Note: the PDK is modified. The flow below ran on ASAP7 with modified .lib files, in which the cells' delays, pin capacitances and power were randomly rescaled. The results are therefore not those of the original ASAP7. The other PDK files (.lef, .gds, wire RC) are unchanged.

==> src/rtl/mirfak_pipeline_ctrl.sv <==
// Mirfak pipeline sequencer: stage enables/clears, PC source, flush FSM.
// Ports: clk_i/rst_i, wb_*/id_* hazard inputs, stage ctrl + stall counter out.
module mirfak_pipeline_ctrl #(
  parameter int unsigned FLUSH_CYCLES = 1,
  parameter int unsigned STALL_CNT_W  = 32
) (
  input  logic                   clk_i,
  input  logic                   rst_i,
  input  logic                   id_load_use_i,
  input  logic                   wb_lsu_busy_i,
  input  logic                   wb_redirect_i,
  input  logic                   wb_exception_i,
  input  logic                   wb_mret_i,
  output logic                   pc_enable_o,
  output logic [1:0]             pc_sel_o,
  output logic                   ifid_enable_o,
  output logic                   ifid_clear_o,
  output logic                   idex_enable_o,
  output logic                   idex_clear_o,
  output logic                   exwb_enable_o,
  output logic                   exwb_clear_o,
  output logic                   flushing_o,
  output logic [STALL_CNT_W-1:0] stall_count_o
);

  typedef enum logic {
    RUN   = 1'b0,
    FLUSH = 1'b1
  } state_t;

  localparam logic [3:0] FLUSH_INIT = 4'(FLUSH_CYCLES);
  localparam logic [STALL_CNT_W-1:0] CNT_ONE =
    {{(STALL_CNT_W-1){1'b0}}, 1'b1};

  state_t state_q, state_d;
  logic [3:0] fcnt_q, fcnt_d;
  logic [STALL_CNT_W-1:0] stall_q;
  logic trap;
  logic stall;

  assign trap  = wb_exception_i | wb_mret_i | wb_redirect_i;
  assign stall = (state_q == RUN) & ~trap
               & (wb_lsu_busy_i | id_load_use_i);

  always_ff @(posedge clk_i or posedge rst_i) begin
    if (rst_i) begin
      state_q <= FLUSH;
      fcnt_q  <= FLUSH_INIT;
    end else begin
      state_q <= state_d;
      fcnt_q  <= fcnt_d;
    end
  end

  always_comb begin
    state_d = state_q;
    fcnt_d  = fcnt_q;
    unique case (state_q)
      RUN: begin
        if (trap) begin
          state_d = FLUSH;
          fcnt_d  = FLUSH_INIT;
        end
      end
      FLUSH: begin
        fcnt_d = fcnt_q - 4'd1;
        if (fcnt_q <= 4'd1) state_d = RUN;
      end
      default: state_d = FLUSH;
    endcase
  end

  // Saturating: holds at all-ones instead of wrapping.
  always_ff @(posedge clk_i or posedge rst_i) begin
    if (rst_i) begin
      stall_q <= '0;
    end else if (stall && (stall_q != '1)) begin
      stall_q <= stall_q + CNT_ONE;
    end
  end

  assign stall_count_o = stall_q;

  always_comb begin
    pc_enable_o   = 1'b0;
    pc_sel_o      = 2'd0;
    ifid_enable_o = 1'b0;
    ifid_clear_o  = 1'b0;
    idex_enable_o = 1'b0;
    idex_clear_o  = 1'b0;
    exwb_enable_o = 1'b0;
    exwb_clear_o  = 1'b0;
    flushing_o    = 1'b0;
    if (rst_i) begin
      ifid_clear_o = 1'b1;
      idex_clear_o = 1'b1;
      exwb_clear_o = 1'b1;
      flushing_o   = 1'b1;
    end else if (state_q == FLUSH) begin
      pc_enable_o  = 1'b1;
      ifid_clear_o = 1'b1;
      idex_clear_o = 1'b1;
      exwb_clear_o = 1'b1;
      flushing_o   = 1'b1;
    end else if (trap) begin
      pc_enable_o  = 1'b1;
      ifid_clear_o = 1'b1;
      idex_clear_o = 1'b1;
      exwb_clear_o = 1'b1;
      if (wb_exception_i)  pc_sel_o = 2'd2;
      else if (wb_mret_i)  pc_sel_o = 2'd3;
      else                 pc_sel_o = 2'd1;
    end else if (wb_lsu_busy_i) begin
      // whole pipe holds: all defaults
    end else if (id_load_use_i) begin
      // freeze PC and IF/ID, bubble into EX
      idex_clear_o  = 1'b1;
      exwb_enable_o = 1'b1;
    end else begin
      pc_enable_o   = 1'b1;
      ifid_enable_o = 1'b1;
      idex_enable_o = 1'b1;
      exwb_enable_o = 1'b1;
    end
  end

endmodule

==> config.mk <==
export PLATFORM = asap7
export DESIGN_NAME = mirfak_pipeline_ctrl
export DESIGN_NICKNAME = d
export VERILOG_FILES = /design/src/rtl/mirfak_pipeline_ctrl.sv
export SDC_FILE = /design/constraint.sdc
export NUM_CORES = 1
export LEC_CHECK = 0
export CAP_MARGIN = 20
export CORE_MARGIN = 1
export CORE_UTILIZATION = 40
export CORNER = TC
export DETAILED_ROUTE_END_ITERATION = 8
export DONT_BUFFER_PORTS = 1
export SETUP_SLACK_MARGIN = 5.0
export SLEW_MARGIN = 25
export SYNTH_ARGS = -nofsm -noshare
export SYNTH_HDL_FRONTEND = slang
export SYNTH_SLANG_ARGS = --single-unit
export TC_NLDM_LIB_FILES = /design/modified/asap7sc7p5t_AO_RVT_TT_nldm_211120.lib /design/modified/asap7sc7p5t_INVBUF_RVT_TT_nldm_220122.lib /design/modified/asap7sc7p5t_OA_RVT_TT_nldm_211120.lib /design/modified/asap7sc7p5t_SIMPLE_RVT_TT_nldm_211120.lib /design/modified/asap7sc7p5t_SEQ_RVT_TT_nldm_220123.lib
==> constraint.sdc <==
# times in ps, capacitances in fF
create_clock -name clk_i -period 450 [get_ports clk_i]
set_input_delay 90 -clock clk_i [delete_from_list [all_inputs] [get_ports clk_i]]
set_output_delay 90 -clock clk_i [all_outputs]
set_load 2 [all_outputs]
==> asap7_excerpts/config.mk <==
# Excerpt of asap7/config.mk
# A value set with ?= is a default, which the design's own settings replace.
export DONT_USE_CELLS          = *x1p*_ASAP7* *xp*_ASAP7*
export DONT_USE_CELLS          += SDF* ICG*
export IO_PLACER_H             ?= M4
export IO_PLACER_V             ?= M5
export PLACE_DENSITY ?= 0.60
export MIN_ROUTING_LAYER       ?= M2
export MIN_CLK_ROUTING_LAYER   ?= M4
export MAX_ROUTING_LAYER       ?= M7
==> asap7_excerpts/tech.lef <==
# Excerpt of asap7/lef/asap7_tech_1x_201209.lef
LAYER M1
  TYPE ROUTING ;
  DIRECTION VERTICAL ;
  PITCH 0.036 ;
  WIDTH 0.018 ;
END M1
LAYER M2
  TYPE ROUTING ;
  DIRECTION HORIZONTAL ;
  WIDTH 0.018 ;
  PITCH 0.045 0.036 ;
END M2
LAYER M3
  TYPE ROUTING ;
  DIRECTION VERTICAL ;
  PITCH 0.036 ;
  WIDTH 0.018 ;
END M3
LAYER M4
  TYPE ROUTING ;
  DIRECTION HORIZONTAL ;
  PITCH 0.048 ;
  WIDTH 0.024 ;
END M4
LAYER M5
  TYPE ROUTING ;
  DIRECTION VERTICAL ;
  PITCH 0.048 ;
  WIDTH 0.024 ;
END M5
LAYER M6
  TYPE ROUTING ;
  DIRECTION HORIZONTAL ;
  PITCH 0.064 ;
  WIDTH 0.032 ;
END M6
LAYER M7
  TYPE ROUTING ;
  DIRECTION VERTICAL ;
  PITCH 0.064 ;
  WIDTH 0.032 ;
  TYPE ROUTING ;
  DIRECTION VERTICAL ;
END M7
# Excerpt of asap7/lef/asap7sc7p5t_28_R_1x_220121a.lef
SITE asap7sc7p5t
  CLASS CORE ;
  SIZE 0.054 BY 0.270 ;
END asap7sc7p5t
==> asap7_excerpts/setRC.tcl <==
# Excerpt of asap7/setRC.tcl
# kohm/um and fF/um, for estimates until the routed wires are extracted.
set_layer_rc -layer M2 -resistance 4.62311E-02 -capacitance 1.84542E-01
set_layer_rc -layer M3 -resistance 3.63251E-02 -capacitance 1.53955E-01
set_layer_rc -layer M4 -resistance 2.03083E-02 -capacitance 1.89434E-01
set_layer_rc -layer M5 -resistance 1.93005E-02 -capacitance 1.71593E-01
set_layer_rc -layer M6 -resistance 1.18619E-02 -capacitance 1.76146E-01
set_layer_rc -layer M7 -resistance 1.25311E-02 -capacitance 1.47030E-01
set_wire_rc -signal -resistance 3.23151E-02 -capacitance 1.73323E-01
set_wire_rc -clock -resistance 5.13971E-02 -capacitance 1.44549E-01
==> asap7_excerpts/modified/cells.lib <==
/* modified .lib (not the original values) */
/* An excerpt, not the whole library; the values are the modified ones that the flow read. Cells:
   for some kinds of gate, the type with the most total area after synthesis of the first run. It
   also covers part of the worst setup path after synthesis of the first run. Some of that path's
   arcs have their delay table, with only the index points near the path's slews and loads. Further
   tables are examples, with their first few index points only. Units and nominal conditions, the
   same in each file, are given once. Everything else is left out. */
/* /design/modified/asap7sc7p5t_AO_RVT_TT_nldm_211120.lib (modified) */
library (asap7sc7p5t_AO_RVT_TT_nldm_211120) {
  delay_model : table_lookup;
  capacitive_load_unit (1,ff);
  leakage_power_unit : "1pW";
  time_unit : "1ps";
  voltage_unit : "1V";
  nom_voltage : 0.7;
  lu_table_template (delay_template_7x7_x1) {
    variable_1 : input_net_transition;
    variable_2 : total_output_net_capacitance;
  }
  cell (AOI21x1_ASAP7_75t_R) {
    area : 0.11664;
    leakage_power () {
      value : 50.7836;
    }
    pin (Y) {
      direction : output;
      function : "(!A1 * !B) + (!A2 * !B)";
      max_capacitance : 23.04;
      timing () {
        related_pin : "A1";
        timing_sense : negative_unate;
        timing_type : combinational;
        cell_rise (delay_template_7x7_x1) {
          index_1 ("5, 10");
          index_2 ("0.36, 0.72, 1.44");
          values ( \
            "8.38847, 9.95722, 12.9715", \
            "9.66889, 11.2228, 14.2551" \
          );
        }
      }
    }
    pin (A1) {
      direction : input;
      capacitance : 1.00127;
      rise_capacitance : 0.988947;
      fall_capacitance : 1.00127;
    }
    pin (A2) {
      direction : input;
      capacitance : 0.86696;
      rise_capacitance : 0.86696;
      fall_capacitance : 0.866219;
    }
    pin (B) {
      direction : input;
      capacitance : 1.02093;
      rise_capacitance : 1.02093;
      fall_capacitance : 1.01916;
    }
  }
}
/* /design/modified/asap7sc7p5t_INVBUF_RVT_TT_nldm_220122.lib (modified) */
library (asap7sc7p5t_INVBUF_RVT_TT_nldm_211120) {
  lu_table_template (delay_template_7x7_x1) {
    variable_1 : input_net_transition;
    variable_2 : total_output_net_capacitance;
  }
  power_lut_template (power_template_7x7_x1) {
    variable_1 : input_transition_time;
    variable_2 : total_output_net_capacitance;
  }
  cell (BUFx2_ASAP7_75t_R) {
    area : 0.0729;
    leakage_power () {
      value : 64.1202;
    }
    pin (Y) {
      direction : output;
      function : "A";
      max_capacitance : 92.16;
      timing () {
        related_pin : "A";
        timing_sense : positive_unate;
        timing_type : combinational;
        cell_rise (delay_template_7x7_x1) {
          index_1 ("20, 40");
          index_2 ("1.44, 2.88, 5.76");
          values ( \
            "25.7609, 29.5974, 36.5807", \
            "32.0498, 36.0064, 43.0626" \
          );
        }
        cell_fall (delay_template_7x7_x1) {
          index_1 ("10, 20, 40");
          index_2 ("1.44, 2.88, 5.76, 11.52");
          values ( \
            "23.379, 26.9407, 33.0462, 44.2735", \
            "27.6478, 31.1102, 37.138, 48.4836", \
            "35.1147, 38.7691, 44.8986, 56.1711" \
          );
        }
      }
    }
    pin (A) {
      direction : input;
      capacitance : 0.464823;
      rise_capacitance : 0.464823;
      fall_capacitance : 0.46478;
    }
  }
  cell (INVx1_ASAP7_75t_R) {
    area : 0.04374;
    leakage_power () {
      value : 35.2996;
    }
    pin (Y) {
      direction : output;
      function : "!A";
      max_capacitance : 46.08;
      timing () {
        related_pin : "A";
        timing_sense : negative_unate;
        timing_type : combinational;
        cell_rise (delay_template_7x7_x1) {
          index_1 ("5, 10, 20");
          index_2 ("1.44, 2.88, 5.76, 11.52, 23.04, 46.08");
          values ( \
            "8.36506, 13.2392, 22.9293, 42.2374, 80.8224, 157.965", \
            "9.87351, 14.716, 24.4273, 43.7253, 82.2579, 159.397", \
            "12.9783, 17.9899, 27.5889, 46.7855, 85.4301, 162.478" \
          );
        }
      }
      internal_power () {
        related_pin : "A";
        rise_power (power_template_7x7_x1) {
          index_1 ("5, 10");
          index_2 ("0.72, 1.44, 2.88");
          values ( \
            "0.175069, 0.17965, 0.182745", \
            "0.167381, 0.171703, 0.173026" \
          );
        }
      }
    }
    pin (A) {
      direction : input;
      capacitance : 0.576533;
      rise_capacitance : 0.576533;
      fall_capacitance : 0.576272;
    }
  }
}
/* /design/modified/asap7sc7p5t_OA_RVT_TT_nldm_211120.lib (modified) */
library (asap7sc7p5t_OA_RVT_TT_nldm_211120) {
  lu_table_template (delay_template_7x7_x1) {
    variable_1 : input_net_transition;
    variable_2 : total_output_net_capacitance;
  }
  cell (OA211x2_ASAP7_75t_R) {
    area : 0.11664;
    leakage_power () {
      value : 101.405;
    }
    pin (Y) {
      direction : output;
      function : "(A1 * B * C) + (A2 * B * C)";
      max_capacitance : 92.16;
      timing () {
        related_pin : "A1";
        timing_sense : positive_unate;
        timing_type : combinational;
        cell_rise (delay_template_7x7_x1) {
          index_1 ("5, 10, 20");
          index_2 ("1.44, 2.88, 5.76");
          values ( \
            "34.3849, 39.8571, 48.9935", \
            "36.2266, 41.7057, 50.8312", \
            "40.272, 45.7313, 54.8299" \
          );
        }
      }
    }
    pin (A1) {
      direction : input;
      capacitance : 0.507616;
      rise_capacitance : 0.502448;
      fall_capacitance : 0.507616;
    }
    pin (A2) {
      direction : input;
      capacitance : 0.537584;
      rise_capacitance : 0.537317;
      fall_capacitance : 0.537584;
    }
    pin (B) {
      direction : input;
      capacitance : 0.409564;
      rise_capacitance : 0.409564;
      fall_capacitance : 0.403051;
    }
    pin (C) {
      direction : input;
      capacitance : 0.420632;
      rise_capacitance : 0.420632;
      fall_capacitance : 0.41169;
    }
  }
}
/* /design/modified/asap7sc7p5t_SIMPLE_RVT_TT_nldm_211120.lib (modified) */
library (asap7sc7p5t_SIMPLE_RVT_TT_nldm_211120) {
  lu_table_template (delay_template_7x7_x1) {
    variable_1 : input_net_transition;
    variable_2 : total_output_net_capacitance;
  }
  power_lut_template (power_template_7x7_x1) {
    variable_1 : input_transition_time;
    variable_2 : total_output_net_capacitance;
  }
  cell (AND3x1_ASAP7_75t_R) {
    area : 0.08748;
    leakage_power () {
      value : 51.3876;
    }
    pin (Y) {
      direction : output;
      function : "(A * B * C)";
      max_capacitance : 46.08;
      timing () {
        related_pin : "A";
        timing_sense : positive_unate;
        timing_type : combinational;
        cell_rise (delay_template_7x7_x1) {
          index_1 ("5, 10");
          index_2 ("0.72, 1.44, 2.88");
          values ( \
            "29.7884, 34.9324, 43.7297", \
            "31.5506, 36.759, 45.4553" \
          );
        }
      }
    }
    pin (A) {
      direction : input;
      capacitance : 0.572062;
      rise_capacitance : 0.571429;
      fall_capacitance : 0.572062;
    }
    pin (B) {
      direction : input;
      capacitance : 0.536425;
      rise_capacitance : 0.536425;
      fall_capacitance : 0.524868;
    }
    pin (C) {
      direction : input;
      capacitance : 0.535721;
      rise_capacitance : 0.535721;
      fall_capacitance : 0.523099;
    }
  }
  cell (NAND2x1_ASAP7_75t_R) {
    area : 0.08748;
    leakage_power () {
      value : 33.7571;
    }
    pin (Y) {
      direction : output;
      function : "(!A) + (!B)";
      max_capacitance : 46.08;
      timing () {
        related_pin : "B";
        timing_sense : negative_unate;
        timing_type : combinational;
        cell_fall (delay_template_7x7_x1) {
          index_1 ("80, 160, 320");
          index_2 ("2.88, 5.76");
          values ( \
            "28.2192, 40.468", \
            "36.1573, 52.9295", \
            "44.796, 67.8828" \
          );
        }
      }
    }
    pin (A) {
      direction : input;
      capacitance : 1.00008;
      rise_capacitance : 1.00008;
      fall_capacitance : 0.963511;
    }
    pin (B) {
      direction : input;
      capacitance : 1.00023;
      rise_capacitance : 0.998731;
      fall_capacitance : 1.00023;
    }
  }
  cell (NOR2x1_ASAP7_75t_R) {
    area : 0.08748;
    leakage_power () {
      value : 48.4171;
    }
    pin (Y) {
      direction : output;
      function : "(!A * !B)";
      max_capacitance : 46.08;
      timing () {
        related_pin : "A";
        timing_sense : negative_unate;
        timing_type : combinational;
        cell_rise (delay_template_7x7_x1) {
          index_1 ("5, 10, 20");
          index_2 ("0.72, 1.44");
          values ( \
            "7.59685, 9.89336", \
            "8.8276, 11.1422", \
            "10.7817, 13.3573" \
          );
        }
      }
    }
    pin (A) {
      direction : input;
      capacitance : 0.89121;
      rise_capacitance : 0.857731;
      fall_capacitance : 0.89121;
    }
    pin (B) {
      direction : input;
      capacitance : 0.90529;
      rise_capacitance : 0.90529;
      fall_capacitance : 0.903092;
    }
  }
  cell (OR3x1_ASAP7_75t_R) {
    area : 0.08748;
    pin (Y) {
      direction : output;
      function : "(A) + (B) + (C)";
      max_capacitance : 46.08;
      timing () {
        related_pin : "C";
        timing_sense : positive_unate;
        timing_type : combinational;
        cell_fall (delay_template_7x7_x1) {
          index_1 ("10, 20, 40");
          index_2 ("0.72, 1.44");
          values ( \
            "24.4222, 27.4435", \
            "26.1765, 29.1936", \
            "29.2743, 32.3212" \
          );
        }
      }
    }
    pin (A) {
      direction : input;
      capacitance : 0.632915;
      rise_capacitance : 0.632915;
      fall_capacitance : 0.630671;
    }
    pin (B) {
      direction : input;
      capacitance : 0.591776;
      rise_capacitance : 0.579665;
      fall_capacitance : 0.591776;
    }
    pin (C) {
      direction : input;
      capacitance : 0.592082;
      rise_capacitance : 0.578841;
      fall_capacitance : 0.592082;
    }
  }
  cell (OR4x1_ASAP7_75t_R) {
    area : 0.10206;
    leakage_power () {
      value : 37.3073;
    }
    pin (Y) {
      direction : output;
      function : "(A) + (B) + (C) + (D)";
      max_capacitance : 46.08;
      timing () {
        related_pin : "D";
        timing_sense : positive_unate;
        timing_type : combinational;
        cell_fall (delay_template_7x7_x1) {
          index_1 ("40, 80, 160");
          index_2 ("0.72, 1.44");
          values ( \
            "36.0874, 39.5039", \
            "40.2009, 43.7241", \
            "46.0271, 49.7582" \
          );
        }
      }
    }
    pin (A) {
      direction : input;
      capacitance : 0.637907;
      rise_capacitance : 0.637907;
      fall_capacitance : 0.633973;
    }
    pin (B) {
      direction : input;
      capacitance : 0.590485;
      rise_capacitance : 0.578949;
      fall_capacitance : 0.590485;
    }
    pin (C) {
      direction : input;
      capacitance : 0.586121;
      rise_capacitance : 0.574621;
      fall_capacitance : 0.586121;
    }
    pin (D) {
      direction : input;
      capacitance : 0.606938;
      rise_capacitance : 0.593627;
      fall_capacitance : 0.606938;
    }
  }
  cell (TIEHIx1_ASAP7_75t_R) {
    area : 0.04374;
    leakage_power () {
      value : 0.333197;
    }
    pin (H) {
      direction : output;
      function : "1";
    }
  }
  cell (XNOR2x1_ASAP7_75t_R) {
    area : 0.17496;
    leakage_power () {
      value : 125.468;
    }
    pin (Y) {
      direction : output;
      function : "(A * B) + (!A * !B)";
      max_capacitance : 46.08;
      timing () {
        related_pin : "A";
        timing_sense : positive_unate;
        timing_type : combinational;
        when : "B";
        cell_rise (delay_template_7x7_x1) {
          index_1 ("5, 10, 20");
          index_2 ("0.72, 1.44, 2.88");
          values ( \
            "25.7314, 28.6322, 33.2608", \
            "27.6477, 30.4209, 35.1559", \
            "31.8267, 34.5859, 39.3764" \
          );
        }
      }
      internal_power () {
        related_pin : "B";
        when : "!A";
        rise_power (power_template_7x7_x1) {
          index_1 ("5, 10");
          index_2 ("0.72, 1.44");
          values ( \
            "0.520219, 0.523284", \
            "0.515904, 0.518518" \
          );
        }
      }
    }
    pin (A) {
      direction : input;
      capacitance : 1.7323;
      rise_capacitance : 1.69445;
      fall_capacitance : 1.7323;
    }
    pin (B) {
      direction : input;
      capacitance : 1.72864;
      rise_capacitance : 1.7162;
      fall_capacitance : 1.72864;
    }
  }
}
/* /design/modified/asap7sc7p5t_SEQ_RVT_TT_nldm_220123.lib (modified) */
library (asap7sc7p5t_SEQ_RVT_TT_nldm_220123) {
  lu_table_template (delay_template_7x7) {
    variable_1 : input_net_transition;
    variable_2 : total_output_net_capacitance;
  }
  power_lut_template (passive_power_template_7x1) {
    variable_1 : input_transition_time;
  }
  cell (DFFASRHQNx1_ASAP7_75t_R) {
    area : 0.37908;
    leakage_power () {
      value : 124.079;
    }
    pin (QN) {
      direction : output;
      function : "IQN";
      max_capacitance : 46.08;
      timing () {
        related_pin : "CLK";
        timing_sense : non_unate;
        timing_type : rising_edge;
        cell_rise (delay_template_7x7) {
          index_1 ("5, 10");
          index_2 ("0.72, 1.44");
          values ( \
            "55.9017, 61.5551", \
            "57.7817, 63.4332" \
          );
        }
      }
    }
    pin (CLK) {
      direction : input;
      capacitance : 0.486044;
      rise_capacitance : 0.486044;
      fall_capacitance : 0.484151;
      internal_power () {
        when : "(!D * !RESETN * !SETN * !QN)";
        rise_power (passive_power_template_7x1) {
          index_1 ("5, 10, 20");
          values ( \
            "0.344448, 0.340699, 0.334404" \
          );
        }
      }
    }
    pin (D) {
      direction : input;
      capacitance : 0.589763;
      rise_capacitance : 0.589763;
      fall_capacitance : 0.586693;
    }
    pin (RESETN) {
      direction : input;
      capacitance : 0.776779;
      rise_capacitance : 0.776779;
      fall_capacitance : 0.77419;
    }
    pin (SETN) {
      direction : input;
      capacitance : 1.13342;
      rise_capacitance : 1.1311;
      fall_capacitance : 1.13342;
    }
    ff (IQN,IQNN) {
      clear : "!SETN";
      clocked_on : "CLK";
      next_state : "!D";
      preset : "!RESETN";
    }
  }
}
# results with the modified .lib
The excerpt's cells in the synthesized netlist of the first run
Instances and area: DFFASRHQNx1 (count 37, total area 14.026 um^2); XNOR2x1 (count 21, total area 3.674 um^2); INVx1 (count 48, total area 2.100 um^2); NOR2x1 (count 18, total area 1.575 um^2); OR4x1 (count 13, total area 1.327 um^2); AND3x1 (count 12, total area 1.050 um^2); AOI21x1 (count 9, total area 1.050 um^2); OR3x1 (count 6, total area 0.525 um^2); OA211x2 (count 3, total area 0.350 um^2); BUFx2 (count 4, total area 0.292 um^2); NAND2x1 (count 2, total area 0.175 um^2); TIEHIx1 (count 1, total area 0.044 um^2); types not in the excerpt (16) (count 48, total area 5.365 um^2); all cells (count 222, total area 31.551 um^2).

Worst setup path after synthesis of the first run, arc by arc
OpenSTA, ideal clock, no wires.

Path type: input -> output. Arrival at the input port: 90.0 ps.

Arcs: INVx1 (timing arc A->Y, edge in and out fall->rise, slew at the input 0.0 ps, load 30.86 fF, cell delay 105.6 ps); NAND2x1 (timing arc B->Y, edge in and out rise->fall, slew at the input 229.9 ps, load 3.20 fF, cell delay 42.1 ps); OR4x1 (timing arc D->Y, edge in and out fall->fall, slew at the input 57.9 ps, load 0.46 fF, cell delay 36.7 ps); BUFx2 (timing arc A->Y, edge in and out fall->fall, slew at the input 10.7 ps, load 4.47 fF, cell delay 30.6 ps); OR3x1 (timing arc C->Y, edge in and out fall->fall, slew at the input 22.6 ps, load 0.58 fF, cell delay 26.0 ps); INVx1 (timing arc A->Y, edge in and out fall->rise, slew at the input 9.3 ps, load 2.46 fF, cell delay 13.1 ps); BUFx2 (timing arc A->Y, edge in and out rise->rise, slew at the input 20.4 ps, load 2.00 fF, cell delay 27.4 ps).

Arrival time: 371.4 ps. Required time: 360.0 ps. Path slack: -11.4 ps.

# results with the modified .lib
==> run summary, run 1 <==
status: complete, no violations
CP bufs+invs: 2
Comb power frac: 27.1%
worst hold path class: primary input to asynchronous set/reset pin
die height: 10.88 microns
startpoint types: register
Core Util, Final: 45.97%
Die X: 10.88 microns
Crit. End Element: output port
synth top area cells: DFFASRHQNx1, XNOR2x1, INVx1, NOR2x1, OR4x1
Yosys top cell area share: 44.45%
total wire length: 553 microns
number of global-route vias before repair: 1,884
initial core utilization: 41.49%
drt wl/cell: 1.712 microns
sequential cell area fraction in the yosys report: 44.45%
pwr dens: 7539 nW/um^2
Final Cell Area: 34.96 sq um
share of cells above drive strength 1: 14.29%
switching share of power: 29.05%
CP top delay family: simple AND/OR/NAND/NOR gates
overall global routing resource usage: 5.887%
worst endpoint required time: 360 ps
Critical Path Stages: 5
# rows: 32
Critical Path Source: state_q$_DFF_PP1_
Arrival @ worst endpoint: 293 ps
Relative slew margins: 61.12%
I/O Buffers: 0
f_max: 2612 MHz
register bit total from synthesis: 37
Yosys top cell by area: DFFASRHQNx1
FF-to-FF path depth: 5
largest net degree at the start of global routing: 35
setup TNS: 0 ps
NumNets Final: 266
Clk Latency, worst-skew pair: 60 ps
CTS tree: built
core footprint: 76.05 sq um
CP cell instances: BUFx3 > NAND2x1 > OR4x1 > OR3x1 > INVx1
gr ovfl total: 0
CTS buffer count: 5
CP max FO: 8
DR vias: 1,973
placed inst area: 34.28 sq um
Slowest cell on crit path: DFFASRHQNx1
RSZ-0062 raised after global routing: false
Max stage delay on crit path: 73 ps
non-filler cells, final: 323
DRT iter0 DRCs: 42
global-route wire length before repair: 910 microns
Seq pwr share: 52.2%
Reg-to-Reg Start: stall_count_o[9]$_DFFE_PP0P_
DP HPWL: 416.7 microns
NetSw: 0.00007658 W
Fin Clk Skew: 5.727 ps
post-synthesis cell area: 31.55 sq um
CP Class: register to output port
final hold vios: 0
Internal Pwr Total: 0.0001870 W
die area: 118.4 sq um
clock root cell: BUFx2
count of clock tree sinks: 37
number of I/O pins: 49
Placer Congestion: 0.5291
H-tree levels: 2
Yosys cell types: 28
setup bufs post-CTS: 0
placed cells: 315
Post-Syn Area per Cell: 0.1421 sq um
Setup Viol. Count Final: 0
DRT antenna net count: 0
Synth Instances: 222
cts hold-fix bufs: 1
Syn. warnings: 1
1st-pass router iterations: 2
Final Cycle Share: 85.09%
Reg clk slew, reported paths: 39 ps
Worst-Margin Slew: 124.4 ps
CTS resizes: 0
Pleak: 13.41 nW
synth-to-layout area growth: 10.81%
min Tclk post-route: 382.9 ps
Slew Limit Fails: 0
Clk pwr share: 20.7%
vias per cell: 6.108
max-cap viol count: 0
worst vdd ir: 1861 uV
clk buf depth: 2
DRC viols: 0
ANT cells: 0
[worst paths after layout]
check | to | slack [ps]
setup / recovery | ifid_enable_o | 67
max in group asynchronous | state_q$_DFF_PP1_ | 306
min in group clk_i | state_q$_DFF_PP1_ | 62
setup reg to reg | stall_count_o[26]$_DFFE_PP0P_ | 71
hold reg to reg | stall_count_o[3]$_DFFE_PP0P_ | 72
hold / removal | fcnt_q[1]$_DFFE_PP0P_ | 22
[final cells by class]
| cell class | count | area [sq um] |
|---|---|---|
| Multi-Input combinational cell | 127 | 14.48 |
| Timing Repair Buffer | 3 | 0.2479 |
| Tap cell | 64 | 1.866 |
| Sequential cell | 37 | 14.03 |
| Tie cell | 37 | 1.618 |
| Inverter | 48 | 2.114 |
| Clock buffer | 7 | 0.6124 |
| Fill cell | 386 | 41.09 |
[Yosys cell counts]
cell         number
OA211x2           3
BUFx3             1
OAI21x1           1
AND5x1            4
AND2x2            6
TIEHIx1           1
AND4x1            5
OR3x1             6
AOI21x1           9
BUFx2             4
XNOR2x1          21
AND3x2            4
AND3x1           12
NOR2x2            1
AO21x1            6
BUFx4f            2
XNOR2x2           4
INVx1            48
OA31x2            1
NAND2x1           2
DFFASRHQNx1      37
OR5x1             2
OR4x1            13
NOR2x1           18
OA21x2            2
OR2x2             5
NOR3x1            2
BUFx6f            2
[power by group through the flow]
stage | Sequential (W) | Combinational (W) | Clock [W]
after detailed placement | 0.000142 | 0.0000721 | 0
final | 0.000138 | 0.0000715 | 0.0000545
after CTS | 0.000138 | 0.0000721 | 0.0000558
after global placement | 0.000142 | 0.0000714 | 0
after global routing | 0.000139 | 0.0000755 | 0.0000582
after floorplan | 0.000140 | 0.0000692 | 0
[cells by family after synthesis]
group / count (synthesis) / synth area share (%)
buffers and inverters: 57 / 9.519
DFF: 37 / 44.45
and+or+nand+nor: 80 / 24.40
other: 1 / 0.1386
xor gates and xnor gates: 25 / 13.68
AOI/OAI and AO/OA: 22 / 7.810
[through the flow]
step                      hold slack [ps]  setup slack, ps  total power [W]
after floorplan                     70.49            51.06        0.0002096
after global placement              73.09            74.74        0.0002131
after detailed placement            72.98            72.77        0.0002137
after CTS                           20.70            66.04        0.0002656
after global routing                18.52            55.41        0.0002726
final                               21.81            67.10        0.0002636
[cell usage in the layout (no fill, tap or decap), types with 4 or more instances in the layout]
master / synthesis / routed
TIEHIx1: 1 / 37
NOR2x1: 18 / 18
XNOR2x2: 4 / 4
AO21x1: 6 / 6
AND4x1: 5 / 5
AOI21x1: 9 / 9
DFFASRHQNx1: 37 / 37
INVx1: 48 / 47
AND5x1: 4 / 4
AND3x2: 4 / 4
BUFx2: 4 / 6
OR3x1: 6 / 6
OR4x1: 13 / 13
AND2x2: 6 / 6
AND3x1: 12 / 12
XNOR2x1: 21 / 21
OR2x2: 5 / 5
[sequential cells by signal (all words and copies together), names as in the netlist]
register / cells
state_q: 1
fcnt_q: 4
stall_count_o: 32
[worst register-to-register path, stage by stage (launching register included)]
cell	delay, ps
DFFASRHQNx1	93
OR5x1	54
OR4x1	36
OA31x2	71
AND5x1	68
XNOR2x2	41
[routing by layer]
metal	vias up	GRT usage [%]	wire length, microns
M3	105	11.42	266
M7	-	0	0
M5	0	1.736	23
M2	1116	12.91	210
M1	715	-	-
M6	0	0	0
M4	37	2.808	53
(Power assumes the default switching activity.)
==> run 2, diff against run 1 <==
RECOVER_POWER = 25   (was default)
# results with the modified .lib
==> run 2 against run 1 <==
Count of clock-buffer cells in the layout unchanged. Highest routed layer unchanged. Sequential cell count is the same. Largest power group unchanged. Fmax fell by 0.17%. Largest cell class unchanged. Global-route usage did not move. Combinational power about the same. Worst setup slack worse by 0.66 ps. Sequential power barely moved. Clock skew hardly changed. First-iteration DRC count stayed put. Die area is the same.
==> run summary, run 2 (synthesis gave the netlist of run 1 again) <==
status: complete, no violations
max-cap viol count: 0 (unchanged)
gr ovfl total: 0 (unchanged)
GRT M4 Usage: 2.808% (unchanged)
die area: 118.4 sq um (unchanged)
die height: 10.88 microns (unchanged)
CTS buffer count: 5 (unchanged)
Slowest cell on crit path: DFFASRHQNx1
Clk Latency, worst-skew pair: 60 ps (about the same)
Worst-Margin Slew: 182.0 ps (+57.61 ps)
Max stage delay on crit path: 73 ps (about the same)
NumNets Final: 266 (unchanged)
synth-to-layout area growth: 10.72% (about the same)
min Tclk post-route: 383.6 ps (+0.6602 ps)
Relative slew margins: 43.11% (-18 points)
CP Class: register to output port
number of I/O pins: 49 (unchanged)
CP top delay family: simple AND/OR/NAND/NOR gates
r2r setup slk: 71 ps (about the same)
global-route wire length before repair: 910 microns (unchanged)
Critical Path Stages: 5 (unchanged)
setup TNS: 0 ps (unchanged)
CP cell instances: BUFx3 > NAND2x1 > OR4x1 > OR3x1 > INVx1
Final Cell Area: 34.93 sq um (about the same)
overall global routing resource usage: 5.887% (unchanged)
worst vdd ir: 1827 uV (-1.8%)
startpoint types: register
CP Capture Point: ifid_enable_o
Min Hold Slack: 26.64 ps (+4.824 ps)
DRT iter0 DRCs: 42 (unchanged)
H-tree levels: 2 (unchanged)
Setup Viol. Count Final: 0 (unchanged)
Die X: 10.88 microns (unchanged)
# rows: 32 (unchanged)
share of cells above drive strength 1: 13.90% (-0.39 points)
core footprint: 76.05 sq um (unchanged)
cts hold-fix bufs: 1 (unchanged)
final hold vios: 0 (unchanged)
M2 usage: 12.91% (unchanged)
DRC viols: 0 (unchanged)
Critical Path Source: state_q$_DFF_PP1_
1st-pass router iterations: 2 (unchanged)
worst hold path class: primary input to asynchronous set/reset pin
worst setup margin: 66.44 ps (-0.6602 ps)
RSZ-0062 raised after global routing: false
Pleak: 13.38 nW (-0.25%)
setup bufs post-CTS: 0 (unchanged)
DP HPWL: 416.7 microns (unchanged)
I/O Buffers: 0 (unchanged)
total wire length: 553 microns (unchanged)
Crit Reg-Reg Endpoint: stall_count_o[26]$_DFFE_PP0P_
DR vias: 1,973 (unchanged)
pwr dens: 7544 nW/um^2 (about the same)
FF-to-FF path depth: 5 (unchanged)
Crit. End Element: output port
GR peak layer: M2
clock root cell: BUFx2
worst endpoint required time: 360 ps (about the same)
vias per cell: 6.108 (unchanged)
Reg-to-Reg Start: stall_count_o[9]$_DFFE_PP0P_
CP bufs+invs: 2 (unchanged)
clk buf depth: 2 (unchanged)
commonest non-fill, non-tap cell in the layout: INVx1
Core Util, Final: 45.94% (about the same)
CTS resizes: 0 (unchanged)
CP max FO: 8 (unchanged)
count of clock tree sinks: 37 (unchanged)
Arrival @ worst endpoint: 294 ps (about the same)
number of global-route vias before repair: 1,884 (unchanged)
f_max: 2607 MHz (-0.17%)
Place WS: 72.77 ps (unchanged)
CTS tree: built
GR Util M3: 11.42% (unchanged)
Placer Congestion: 0.5291 (unchanged)
placed inst area: 34.28 sq um (unchanged)
ANT cells: 0 (unchanged)
Fin Clk Skew: 5.726 ps (-0.001170 ps)
initial core utilization: 41.49% (unchanged)
commonest cells after routing, fill and taps aside: INVx1, DFFASRHQNx1, TIEHIx1
max reg flops: 32 (unchanged)
DRT antenna net count: 0 (unchanged)
Final Cycle Share: 85.24% (+0.15 points)
drt wl/cell: 1.712 microns (unchanged)
largest net degree at the start of global routing: 35 (unchanged)
Reg clk slew, reported paths: 39 ps (about the same)
Slew Limit Fails: 0 (unchanged)
==> run 2: cell types whose count changed in the layout (fill, tap and decap cells not counted) <==
cell,before,now
BUFx2,6,7
BUFx3,2,1
INVx2,1,0
INVx1,47,48
==> run 2: area by class of cell <==
cell class / count / area [sq um]
tap: 64 / 1.866
sequential: 37 / 14.03
inverter: 48 / 2.100
tie: 37 / 1.618
timing repair buffer: 3 / 0.2333
fill: 388 / 41.12
clock buffer: 7 / 0.6124
multi-input combinational: 127 / 14.48
==> run 2: per-layer routing <==
metal	part of all wire [%]	vias to the layer above	routed length, microns
M1	-	715	-
M2	38	1116	210
M3	48	105	266
M4	9.6	37	53
M5	4.2	0	23
M6	0	0	0
M7	0	-	0
==> run 2: worst min path at each step <==
stage	end	slack, ps
floorplan	stall_count_o[30]$_DFFE_PP0P_	70
global placement	fcnt_q[1]$_DFFE_PP0P_	73
detailed placement	fcnt_q[1]$_DFFE_PP0P_	73
CTS	fcnt_q[1]$_DFFE_PP0P_	21
global route	fcnt_q[1]$_DFFE_PP0P_	25
finish	fcnt_q[1]$_DFFE_PP0P_	27
==> run 2: stage by stage <==
stage | power (W) | instances
finish | 0.0002635 | 323
CTS | 0.0002656 | 323
detailed placement | 0.0002137 | 315
global route | 0.0002725 | 323
floorplan | 0.0002096 | 258
global placement | 0.0002131 | 315
==> run 2: power by group <==
group | switching (W) | internal (W)
clock | 0.0000305 | 0.0000239
sequential | 0.0000107 | 0.000127
combinational | 0.0000353 | 0.0000361
total | 0.0000765 | 0.000187
==> run 2: worst register-to-register path: cells and delay by family, from the launching register on <==
kind	cells	stage delay, ps
compound gates	1	71
simple gates	3	158
flops	1	93
xor+xnor	1	41
